File: src/rtl/fifo_pkg.sv
// Shared sizing for the SRAM-backed FIFO: data/address widths and the occupancy type.
package fifo_pkg;
   localparam int DW    = 8;
   localparam int AW    = 4;
   localparam int DEPTH = 1 << AW;

   // One extra bit so a completely full FIFO (16) is representable.
   typedef logic [AW:0] cnt_t;
endpackage

File: src/rtl/fifo_mem.sv
// 16 x DW dual-port storage: one write port, one registered read port.
// A read and a write to the same address in one cycle return the old byte.
module fifo_mem
   import fifo_pkg::*;
(
   input  logic          clk,
   input  logic          rst,
   input  logic          wen,
   input  logic [AW-1:0] waddr,
   input  logic [DW-1:0] wdata,
   input  logic          ren,
   input  logic [AW-1:0] raddr,
   output logic [DW-1:0] rdata
);
   logic [DW-1:0] mem_q [DEPTH];
   logic [DW-1:0] rdata_d, rdata_q;

   always_comb begin
      rdata_d = rdata_q;
      if (ren) rdata_d = mem_q[raddr];
   end

   // Storage is intentionally not reset; only the output register is.
   always_ff @(posedge clk) begin
      if (wen) mem_q[waddr] <= wdata;
   end

   always_ff @(posedge clk) begin
      if (rst) rdata_q <= '0;
      else     rdata_q <= rdata_d;
   end

   assign rdata = rdata_q;
endmodule

File: src/rtl/sram_fifo_ctrl.sv
// FIFO controller over fifo_mem: pointers, occupancy, registered flags and
// one-cycle pop_valid / overflow / underflow strobes.
module sram_fifo_ctrl
   import fifo_pkg::*;
(
   input  logic          clk,
   input  logic          rst,
   input  logic          push,
   input  logic [DW-1:0] push_data,
   output logic          full,
   input  logic          pop,
   output logic [DW-1:0] pop_data,
   output logic          pop_valid,
   output logic          empty,
   output logic [AW:0]   count,
   output logic          overflow,
   output logic          underflow
);
   logic [AW-1:0] wptr_d, wptr_q, rptr_d, rptr_q;
   cnt_t          count_d, count_q;
   logic          full_d, full_q, empty_d, empty_q;
   logic          pop_valid_d, pop_valid_q;
   logic          overflow_d, overflow_q, underflow_d, underflow_q;
   logic          pop_acc, push_acc;

   always_comb begin
      pop_acc     = pop && !empty_q;
      // A pop in the same cycle frees the slot, so a full FIFO may still take a push.
      push_acc    = push && (!full_q || pop_acc);
      wptr_d      = wptr_q;
      rptr_d      = rptr_q;
      count_d     = count_q;
      if (push_acc) wptr_d = wptr_q + AW'(1);
      if (pop_acc)  rptr_d = rptr_q + AW'(1);
      case ({push_acc, pop_acc})
         2'b10:   count_d = count_q + cnt_t'(1);
         2'b01:   count_d = count_q - cnt_t'(1);
         default: count_d = count_q;
      endcase
      full_d      = (count_d == cnt_t'(DEPTH));
      empty_d     = (count_d == '0);
      pop_valid_d = pop_acc;
      overflow_d  = push && !push_acc;
      underflow_d = pop && !pop_acc;
   end

   always_ff @(posedge clk) begin
      if (rst) begin
         wptr_q      <= '0;
         rptr_q      <= '0;
         count_q     <= '0;
         full_q      <= 1'b0;
         empty_q     <= 1'b1;
         pop_valid_q <= 1'b0;
         overflow_q  <= 1'b0;
         underflow_q <= 1'b0;
      end else begin
         wptr_q      <= wptr_d;
         rptr_q      <= rptr_d;
         count_q     <= count_d;
         full_q      <= full_d;
         empty_q     <= empty_d;
         pop_valid_q <= pop_valid_d;
         overflow_q  <= overflow_d;
         underflow_q <= underflow_d;
      end
   end

   fifo_mem u_mem (
      .clk   (clk),
      .rst   (rst),
      .wen   (push_acc && !rst),
      .waddr (wptr_q),
      .wdata (push_data),
      .ren   (pop_acc && !rst),
      .raddr (rptr_q),
      .rdata (pop_data)
   );

   assign full      = full_q;
   assign empty     = empty_q;
   assign count     = count_q;
   assign pop_valid = pop_valid_q;
   assign overflow  = overflow_q;
   assign underflow = underflow_q;
endmodule

File: config.mk
export PLATFORM = ihp-sg13g2
export DESIGN_NAME = sram_fifo_ctrl
export DESIGN_NICKNAME = d
export VERILOG_FILES = /design/src/rtl/fifo_pkg.sv /design/src/rtl/fifo_mem.sv /design/src/rtl/sram_fifo_ctrl.sv
export SDC_FILE = /design/constraint.sdc
export NUM_CORES = 1
export LEC_CHECK = 0
export ABC_AREA = 1
export ABC_CLOCK_PERIOD_IN_PS = 1900
export BUFFER_PORTS_ARGS = -buffer_cell sg13g2_buf_2
export CELL_PAD_IN_SITES_DETAIL_PLACEMENT = 0
export CELL_PAD_IN_SITES_GLOBAL_PLACEMENT = 2
export CORE_MARGIN = 24
export CORE_UTILIZATION = 37
export CTS_CLUSTER_DIAMETER = 120
export DETAILED_ROUTE_END_ITERATION = 6
export PLACE_DENSITY_LB_ADDON = 0.08
export SYNTH_ARGS = -nofsm -noshare
export SYNTH_HDL_FRONTEND = slang
export SYNTH_HIERARCHICAL = 1
export SYNTH_SLANG_ARGS = --single-unit
File: constraint.sdc
create_clock -name clk -period 1.9 [get_ports clk]
set_clock_uncertainty 0.2 [all_clocks]
set_input_delay 0.095 -clock clk [delete_from_list [all_inputs] [get_ports clk]]
set_output_delay 0.095 -clock clk [all_outputs]
set_load 0.02 [all_outputs]
# After elaboration in Yosys (flattened, before gate mapping)

Memory sizes are Yosys's and may differ from the RTL's. A register that Yosys moved wholly into a read port is not among the register bits.
Cells that the tools add are included.
Widths: inputs -> output; s select.

Bits in registers: 18
Output and inout bits: 18
Memories kept: 1
Input bits: 12
Word-level logic and storage cells: 32
Bits in writable memories: 128

Memory list:

| memory      | depth | width | rd ports | clocked after memory_dff | wr ports | RTL line       | RTL |
|---|---|---|---|---|---|---|---|
| u_mem.mem_q | 16    | 8     | 1        | 1                        | 1        | fifo_mem.sv:15 | `logic [DW-1:0] mem_q [DEPTH];` |

Reductions and logical operators: 13
Multiplexer cells: 3
$add $sub $neg: 4
Equality and inequality tests: 3

Operators by type and width:

| cell                | number |
|---|---|
| $pmux 5 s2          | 1 |
| $add 4x1->4 const B | 2 |
| $logic_and 1x1->1   | 6 |
| $add 5x1->5 const B | 1 |
| $eq 5x5->1 const B  | 1 |
| $logic_not 1->1     | 5 |
| $logic_not 5->1     | 1 |
| $sub 5x1->5 const B | 1 |
| $eq 2x1->1 const B  | 1 |
| $eq 2x2->1 const B  | 1 |
| $mux 1              | 2 |
| $logic_or 1x1->1    | 1 |

# Longest topological paths before layout

Gate-level depths: netlist of run 1.

Word-level depth: 7
Gate-level depth with buffers: 12
Depth with buffers taken out: 12

# By module

Netlist of run 1, hierarchy kept.

Modules (own cells, without submodules):

| module         | times used | sequential area each (um^2) | cells each | area an instance (um^2) |
|---|---|---|---|---|
| fifo_mem       | 1          | 6662.5                      | 796        | 12441.3 |
| sram_fifo_ctrl | 1          | 881.8                       | 114        | 1687.4 |

# Least setup slack after synthesis of run 1

Ideal clock, no wire load.

Kind: register to register
Start point: register empty_q (netlist: empty)
End point: memory u_mem.mem_q[5][2]
Setup slack: 0.415 ns
Cell stages (with the launch flop): 11
Data arrival time: 1.159 ns
Path buffers: 2
Path through: dfrbpq_1 > inv_2 > nand2_2 > a21oi_2 > and2_1 > nand3_1 > nor2b_1 > buf_4 > buf_8 > nand2_1 > o21ai_1

Longest elaborated chain between the ends: 7

Ends and longest elaborated chain:

| what                         | RTL line             | RTL |
|---|---|---|
| start, declared              | sram_fifo_ctrl.sv:21 | `logic full_d, full_q, empty_d, empty_q;` |
| start signal, assigned       | sram_fifo_ctrl.sv:62 | `empty_q <= empty_d;` |
| $logic_not 1->1              | sram_fifo_ctrl.sv:27 | `pop_acc = pop && !empty_q;` |
| $logic_and 1x1->1            | sram_fifo_ctrl.sv:27 |  |
| $logic_or 1x1->1             | sram_fifo_ctrl.sv:29 | `push_acc = push && (!full_q \|\| pop_acc);` |
| $logic_and 1x1->1            | sram_fifo_ctrl.sv:29 |  |
| $logic_and 1x1->1            | sram_fifo_ctrl.sv:72 | `.wen (push_acc && !rst),` |
| $mux 1                       | fifo_mem.sv:25       | `if (wen) mem_q[waddr] <= wdata;` |
| $mux 1 (not written as such) | fifo_mem.sv:25       |  |
| end, declared                | fifo_mem.sv:15       |  |

No other way between the ends.

# Final worst setup path of run 1

Start point: register empty_q (netlist: empty)
End point: memory u_mem.mem_q[8][5]

Same word-level chain as after synthesis.

==> impl_metrics.yaml, run 1 <==
worst_setup_path:
  critical_path.max_stage_delay_ps: 210
  path_delay_family: "simple AND/OR/NAND/NOR gates"
  crit_path_frequent_cell: "nand2_2"
  crit_buf_inv: 3
  crit_fanout: 8
  end_kind: "flip-flop"
  critPathArrivalTime_ps: 1670
  crit_path_start_kind: "flip-flop"
  crit_chain: "inv_2 > nand2_2 > a21oi_2 > and2_1 > inv_4 > nor3_2 > nand2_2 > buf_1 > o21ai_1"
  critPathKind: "reg -> reg"
  worstPathRequired_ps: 1940
  worst_path_max_delay_cell: "nor3_2"
floorplan:
  tapCellCount: 0
  rows: 51
  ioPinCount: 30
  die_w_um: 243.4
  core-area_um2: 37660
  start_util_pct: 37.52
  dieArea_um2: 59250
  die_y_um: 243.4
power:
  peakVddDrop_uv: 12300
  power_density_nw_per_um2: 528.0
  leakagePower_nw: 1354
timing:
  drv_fanout: 1
  period_share_pct: 85.65
  grt_setup_unrepaired: "false"
  final.setup.tns_ps: 0
  final_max_slew_viol_count: 0
  relSlewSlack_pct: 81.19
  hold_violations: 0
  fmax_mhz: 614.5
  finalSetupViolCount: 0
  fin_crit_ps: 1627
  worst_pin_slew_ps: 471.7
global_route:
  use_metal2_pct: 15.73
  overflow: 0
  grt_first_pass_wirelength_um: 44810
  grtUsageTotal_pct: 6.654
  grt_max_degree: 17
  first_global_vias: 6649
  use_metal3_pct: 11.32
  metal4_usage_pct: 0
  antenna_found_initial: 0
  grt.busiest_layer: "Metal2"
status:
  failed_checks: "max-fanout violations"
  outcome: "complete, but fails checks"
clock_tree:
  clk_pin_slew_ps: 30
  numCtsBuffers: 49
  worstSkewPairLatency_ps: 370
  clock_sinks: 154
  cts_root_buffer: "buf_8"
  htreeDepth: 5
  cts-resized-gates: 0
  cts_buffer_depth: 3
  cts_tree: "built"
yosys:
  ys_warn_count: 4
  synthDistinctLibCells: 27
  seq_area_frac_synth_pct: 53.40
  syn_area_per_cell_um2: 15.53
  synth_area_um2: 14130
  syn_inst: 910
  synth_top_area_share_pct: 53.40
  synth.area.top_cells: "dfrbpq_1, nand2_1, o21ai_1, nand3_1, nand2b_1"
  synth_ff_type: "dfrbpq_1"
  ys_seq_elements: 154
  yosysTopAreaCell: "dfrbpq_1"
routing:
  wl_per_cell_um: 24.08
  drtAntennaViolNets: 0
  remaining_drc_errors: 0
  vias: 6296
  first_pass_iters: 4
  drt_iter0_drc: 260
  via_per_inst: 5.251
  wl_um: 28880
cells_and_area:
  nets: 1207
  finalInstanceArea_um2: 17210
  drive_gt1_share_pct: 11.93
  nFillCells: 2327
  n_antenna_cell: 0
  area_growth_pct: 21.81
  fin_cells: 1199
place:
  hpwl_um: 21720
  gp_congestion: 0.4554
  dp.cells: 1127
  io_buffers: 29
  placed_area_um2: 15420
worst_hold_path:
  hp-class: "in -> reg"
run:
  drv_cap: 0
## cell usage after synthesis (7+ instances only)
cell,instances
buf_1,11
nand2_1,263
nor2_1,48
o21ai_1,115
buf_4,23
a21oi_2,7
nor2b_1,14
dfrbpq_1,154
nand2b_1,39
buf_2,8
nand3_1,88
nor2_2,10
nand2_2,19
buf_8,12
a21oi_1,29
inv_1,40
## metal layers
metal | wire length, um | part of all wire, %
Metal5 | 0 | 0
Metal3 | 13500 | 47
Metal4 | 205 | 0.71
Metal2 | 15170 | 53
## flip-flops by register name, indices dropped and copies added, names as in the netlist
name         count
empty            1
u_mem/rdata      8
u_mem/mem_q    128
pop_valid        1
full             1
underflow        1
rptr_q           4
wptr_q           4
overflow         1
count            5
## what timing repair did
action | 4_1_cts | 5_1_grt
setup endpoints to repair | 0 | 12
setup buffers | 0 | 4
hold buffers | 13 | 0
hold endpoints to repair | 87 | 0
## per-stage QoR
step / setup WS, ps / hold slack, ps / power, mW / util (%)
5_1_grt: 102.6 / 48.13 / 9.413 / 45.70
3_5_place_dp: 133.4 / 71.56 / 5.464 / 40.94
6_report: 272.6 / 70.09 / 9.087 / 45.70
4_1_cts: 109.2 / 44.01 / 9.151 / 45.58
2_1_floorplan: 415.1 / -48.08 / 5.269 / -
3_3_place_gp: 135.1 / 69.81 / 5.466 / 40.94
## worst paths after layout
path / from / endpoint / slack (ps) / cells after the start
max: empty$_SDFF_PP1_ / u_mem/mem_q[8][5]$_DFFE_PP_ / 270 / 9
min: push_data[2] / u_mem/mem_q[5][2]$_DFFE_PP_ / 70 / 4
max reg2reg: empty$_SDFF_PP1_ / u_mem/mem_q[8][5]$_DFFE_PP_ / 270 / 9
min reg2reg: u_mem/mem_q[2][6]$_DFFE_PP_ / u_mem/mem_q[2][6]$_DFFE_PP_ / 90 / 2
## logic make-up after synthesis
logic type      count (synthesis)  share of synthesized area (%)
compound gates                151                          9.965
xor+xnor                        2                         0.2055
buf+inv                       101                          7.525
flops                         154                          53.40
other cells                     2                         0.1027
simple gates                  500                          28.80
## cell type report
cell class | count | area, um^2 | area share [%]
tie cells | 154 | 1118 | 6.494
inverters | 47 | 293.9 | 1.708
clock buffers | 49 | 1504 | 8.740
flip-flops and latches | 154 | 7544 | 43.84
clock inverters | 6 | 32.66 | 0.1898
multi-input cells | 653 | 5507 | 32.00
repair buffers | 136 | 1210 | 7.032
## layout by cell type (no fill, tap or decap)
| cell type | count |
|---|---|
| nor2_1 | 48 |
| buf_8 | 33 |
| nand4_1 | 1 |
| nor2_2 | 10 |
| and2_1 | 2 |
| xnor2_1 | 2 |
| tiehi | 154 |
| buf_4 | 3 |
| nand3_1 | 88 |
| buf_16 | 16 |
| inv_4 | 4 |
| o21ai_1 | 115 |
| nand2b_1 | 39 |
| dlygate4sd3_1 | 13 |
| buf_2 | 46 |
| nand3b_1 | 6 |
| nor3_1 | 6 |
| nor3_2 | 2 |
| nor2b_1 | 14 |
| and3_1 | 2 |
| a21oi_2 | 7 |
| inv_8 | 1 |
| nand2_2 | 19 |
| a21oi_1 | 29 |
| dfrbpq_1 | 154 |
| buf_1 | 74 |
| nand2_1 | 263 |
| inv_1 | 46 |
| inv_2 | 2 |
## where the power goes
group	internal (mW)	switching (mW)	total, mW
logic	0.287	0.390	0.678
registers	4.68	0.0797	4.76
clock network	2.50	1.14	3.65
## tightest hold or removal path, delay by kind of cell
kind            cells  cell delay (ps)
compound gates      1               40
simple gates        1               40
buf+inv             2              440
No activity file was read; power rests on OpenSTA's default activity.
==> inputs of run 2 (changes only) <==
--- a/config.mk
+++ b/config.mk
@@ -10,6 +10,7 @@
 export BUFFER_PORTS_ARGS = -buffer_cell sg13g2_buf_2
 export CELL_PAD_IN_SITES_DETAIL_PLACEMENT = 0
 export CELL_PAD_IN_SITES_GLOBAL_PLACEMENT = 2
+export CORE_ASPECT_RATIO = 2
 export CORE_MARGIN = 24
 export CORE_UTILIZATION = 37
 export CTS_CLUSTER_DIAMETER = 120
==> run 2 against run 1 <==
  * The flow still finishes with violations (max-fanout violations)
  * First-iteration DRC count fell by 15%
  * Sequential share of layout area fell by 0.097 points
  * Maximum frequency fell by 7.8%
  * Design area rose by 0.22%
  * Power rose by 0.25%
  * Flip-flop and latch count did not move
  * Clock-buffer cell count did not move
  * Core utilization rose by 0.31 points
  * Setup slack got worse by 140 ps
  * Via count rose by 3.0%
  * Combinational power rose by 2%
  * Critical path type unchanged
  * Largest cell class unchanged
  * Largest power group unchanged
  * Highest routed layer unchanged
==> impl_metrics.yaml, run 2 (synthesis results as in run 1) <==
status:
  outcome: "complete, but fails checks"
  failed_checks: "max-fanout violations"
power:
  power_frac_seq_pct: 52.4
  peakVddDrop_uv: 9363
  leakagePower_nw: 1333
  power_density_nw_per_um2: 528.2
  power.switching_mw: 1.631
  internal_power_mw: 7.478
  clockPowerShare_pct: 40.0
  netSwitchingFraction_pct: 17.90
  combPwrFrac_pct: 7.6
timing:
  hold_violations: 0
  worst_pin_slew_ps: 375.8
  period_share_pct: 92.89
  relSlewSlack_pct: 85.01
  final_max_slew_viol_count: 0
  final.setup.tns_ps: 0
  grt_setup_unrepaired: "false"
  fin_crit_ps: 1765
  drv_fanout: 1
  finalSetupViolCount: 0
  fmax_mhz: 566.6
  worst_slack_ps: 135.2
routing:
  route.metal4.wl_um: 435
  remaining_drc_errors: 0
  wirelength_metal2_um: 19970
  vias: 6486
  wl_um: 30880
  drtAntennaViolNets: 0
  wl_metal3_um: 10470
  via_per_inst: 5.374
  first_pass_iters: 4
  wl_per_cell_um: 25.58
  drt_iter0_drc: 222
clock_tree:
  numCtsBuffers: 49
  clock_sinks: 154
  clk_pin_slew_ps: 30
  cts_buffer_depth: 3
  cts_tree: "built"
  cts_root_buffer: "buf_8"
  htreeDepth: 5
  worstSkewPairLatency_ps: 380
cells_and_area:
  drive_gt1_share_pct: 11.43
  nets: 1215
  final_cell_mix: "nand2_1, dfrbpq_1, tiehi, o21ai_1"
  nFillCells: 2360
  largest_reg_flops: 128
  layout_commonest_cell: "nand2_1"
  n_antenna_cell: 0
  regMostFlops: "u_mem/mem_q"
  area_growth_pct: 22.08
floorplan:
  core-area_um2: 37490
  tapCellCount: 0
  ioPinCount: 30
  start_util_pct: 37.68
  dieArea_um2: 60390
  rows: 72
  die_y_um: 324.4
  die_w_um: 186.2
global_route:
  overflow: 0
  antenna_found_initial: 0
  grtUsageTotal_pct: 7.195
  first_global_vias: 6723
  grt_first_pass_wirelength_um: 47280
  grt_max_degree: 17
worst_setup_path:
  end_kind: "flip-flop"
  crit_fanout: 5
  crit_path_start_kind: "flip-flop"
  critPathKind: "reg -> reg"
  worstPathRequired_ps: 1960
  critPathArrivalTime_ps: 1820
place:
  pre_cts_ws_ps: 182.8
  io_buffers: 29
  hpwl_um: 24060
  gp_congestion: 0.4490
run:
  drv_cap: 0
worst_hold_path:
  hp-class: "in -> reg"
[run 2: cell count changes in the layout (fill, tap and decap cells not counted), sizes merged]
cell | before | now
buf | 172 | 181
dlygate4sd3 | 13 | 12
[run 2: power by group through the flow]
stage               sequential [mW]  clock, mW  combinational, mW
floorplan                      4.79          0              0.476
global placement               4.80          0              0.678
detailed placement             4.81          0              0.679
CTS                            4.77       3.69              0.698
global route                   4.79       3.85              0.788
finish                         4.77       3.65              0.693
[run 2: final timing paths]
check	from	cells past startpoint	slack (ps)	end
hold / removal	rst	3	50	count[4]$_SDFF_PP0_
setup / recovery	empty$_SDFF_PP1_	13	140	empty$_SDFF_PP1_
hold reg to reg	u_mem/mem_q[10][2]$_DFFE_PP_	2	90	u_mem/mem_q[10][2]$_DFFE_PP_
setup reg to reg	empty$_SDFF_PP1_	13	140	empty$_SDFF_PP1_
[run 2: final cells by class]
cell class	instances	area, um^2	share of cell area, %
clock buffer	49	1504	8.721
inverter	47	293.9	1.704
tie	154	1118	6.480
multi-input combinational	653	5507	31.93
timing repair buffer	144	1248	7.238
clock inverter	6	32.66	0.1894
sequential	154	7544	43.74
[run 2: worst max-delay path, cell delays in order, from the launching register on]
cell	delay, ps
dfrbpq_1	190
inv_2	40
nand2_2	50
a21oi_2	70
dlygate4sd3_1	370
buf_1	110
nand2_2	70
nand2_2	70
nand3_1	100
nand2_1	60
nand2_1	70
nor2_2	90
nand3_1	100
nand2_1	50
[run 2: metal layers]
metal   vias up  part of all wire [%]  global-route usage [%]
Metal1     3508                     -                       -
Metal2     2916                    65                   20.60
Metal3       62                    34                   9.209
Metal4        0                   1.4                 0.08671
Metal5        -                     0                       0
[run 2: what timing repair did]
action / CTS / global route
setup buffers: 0 / 3
endpoints found under the hold margin: 99 / 0
hold buffers: 12 / 0
resized for setup: 0 / 0
setup endpoints to repair: 0 / 2
[run 2: through the flow]
step / hold WS (ps) / area, um^2 / power (mW) / instances / utilization, %
5_1_grt: 34.60 / 17250 / 9.427 / 1207 / 46.00
3_3_place_gp: 73.37 / 15490 / 5.483 / 1137 / 41.32
3_5_place_dp: 78.69 / 15490 / 5.487 / 1137 / 41.32
2_1_floorplan: -48.08 / 15230 / 5.269 / 1062 / -
6_report: 51.88 / 17250 / 9.110 / 1207 / 46.00
4_1_cts: 31.27 / 17230 / 9.164 / 1204 / 45.94
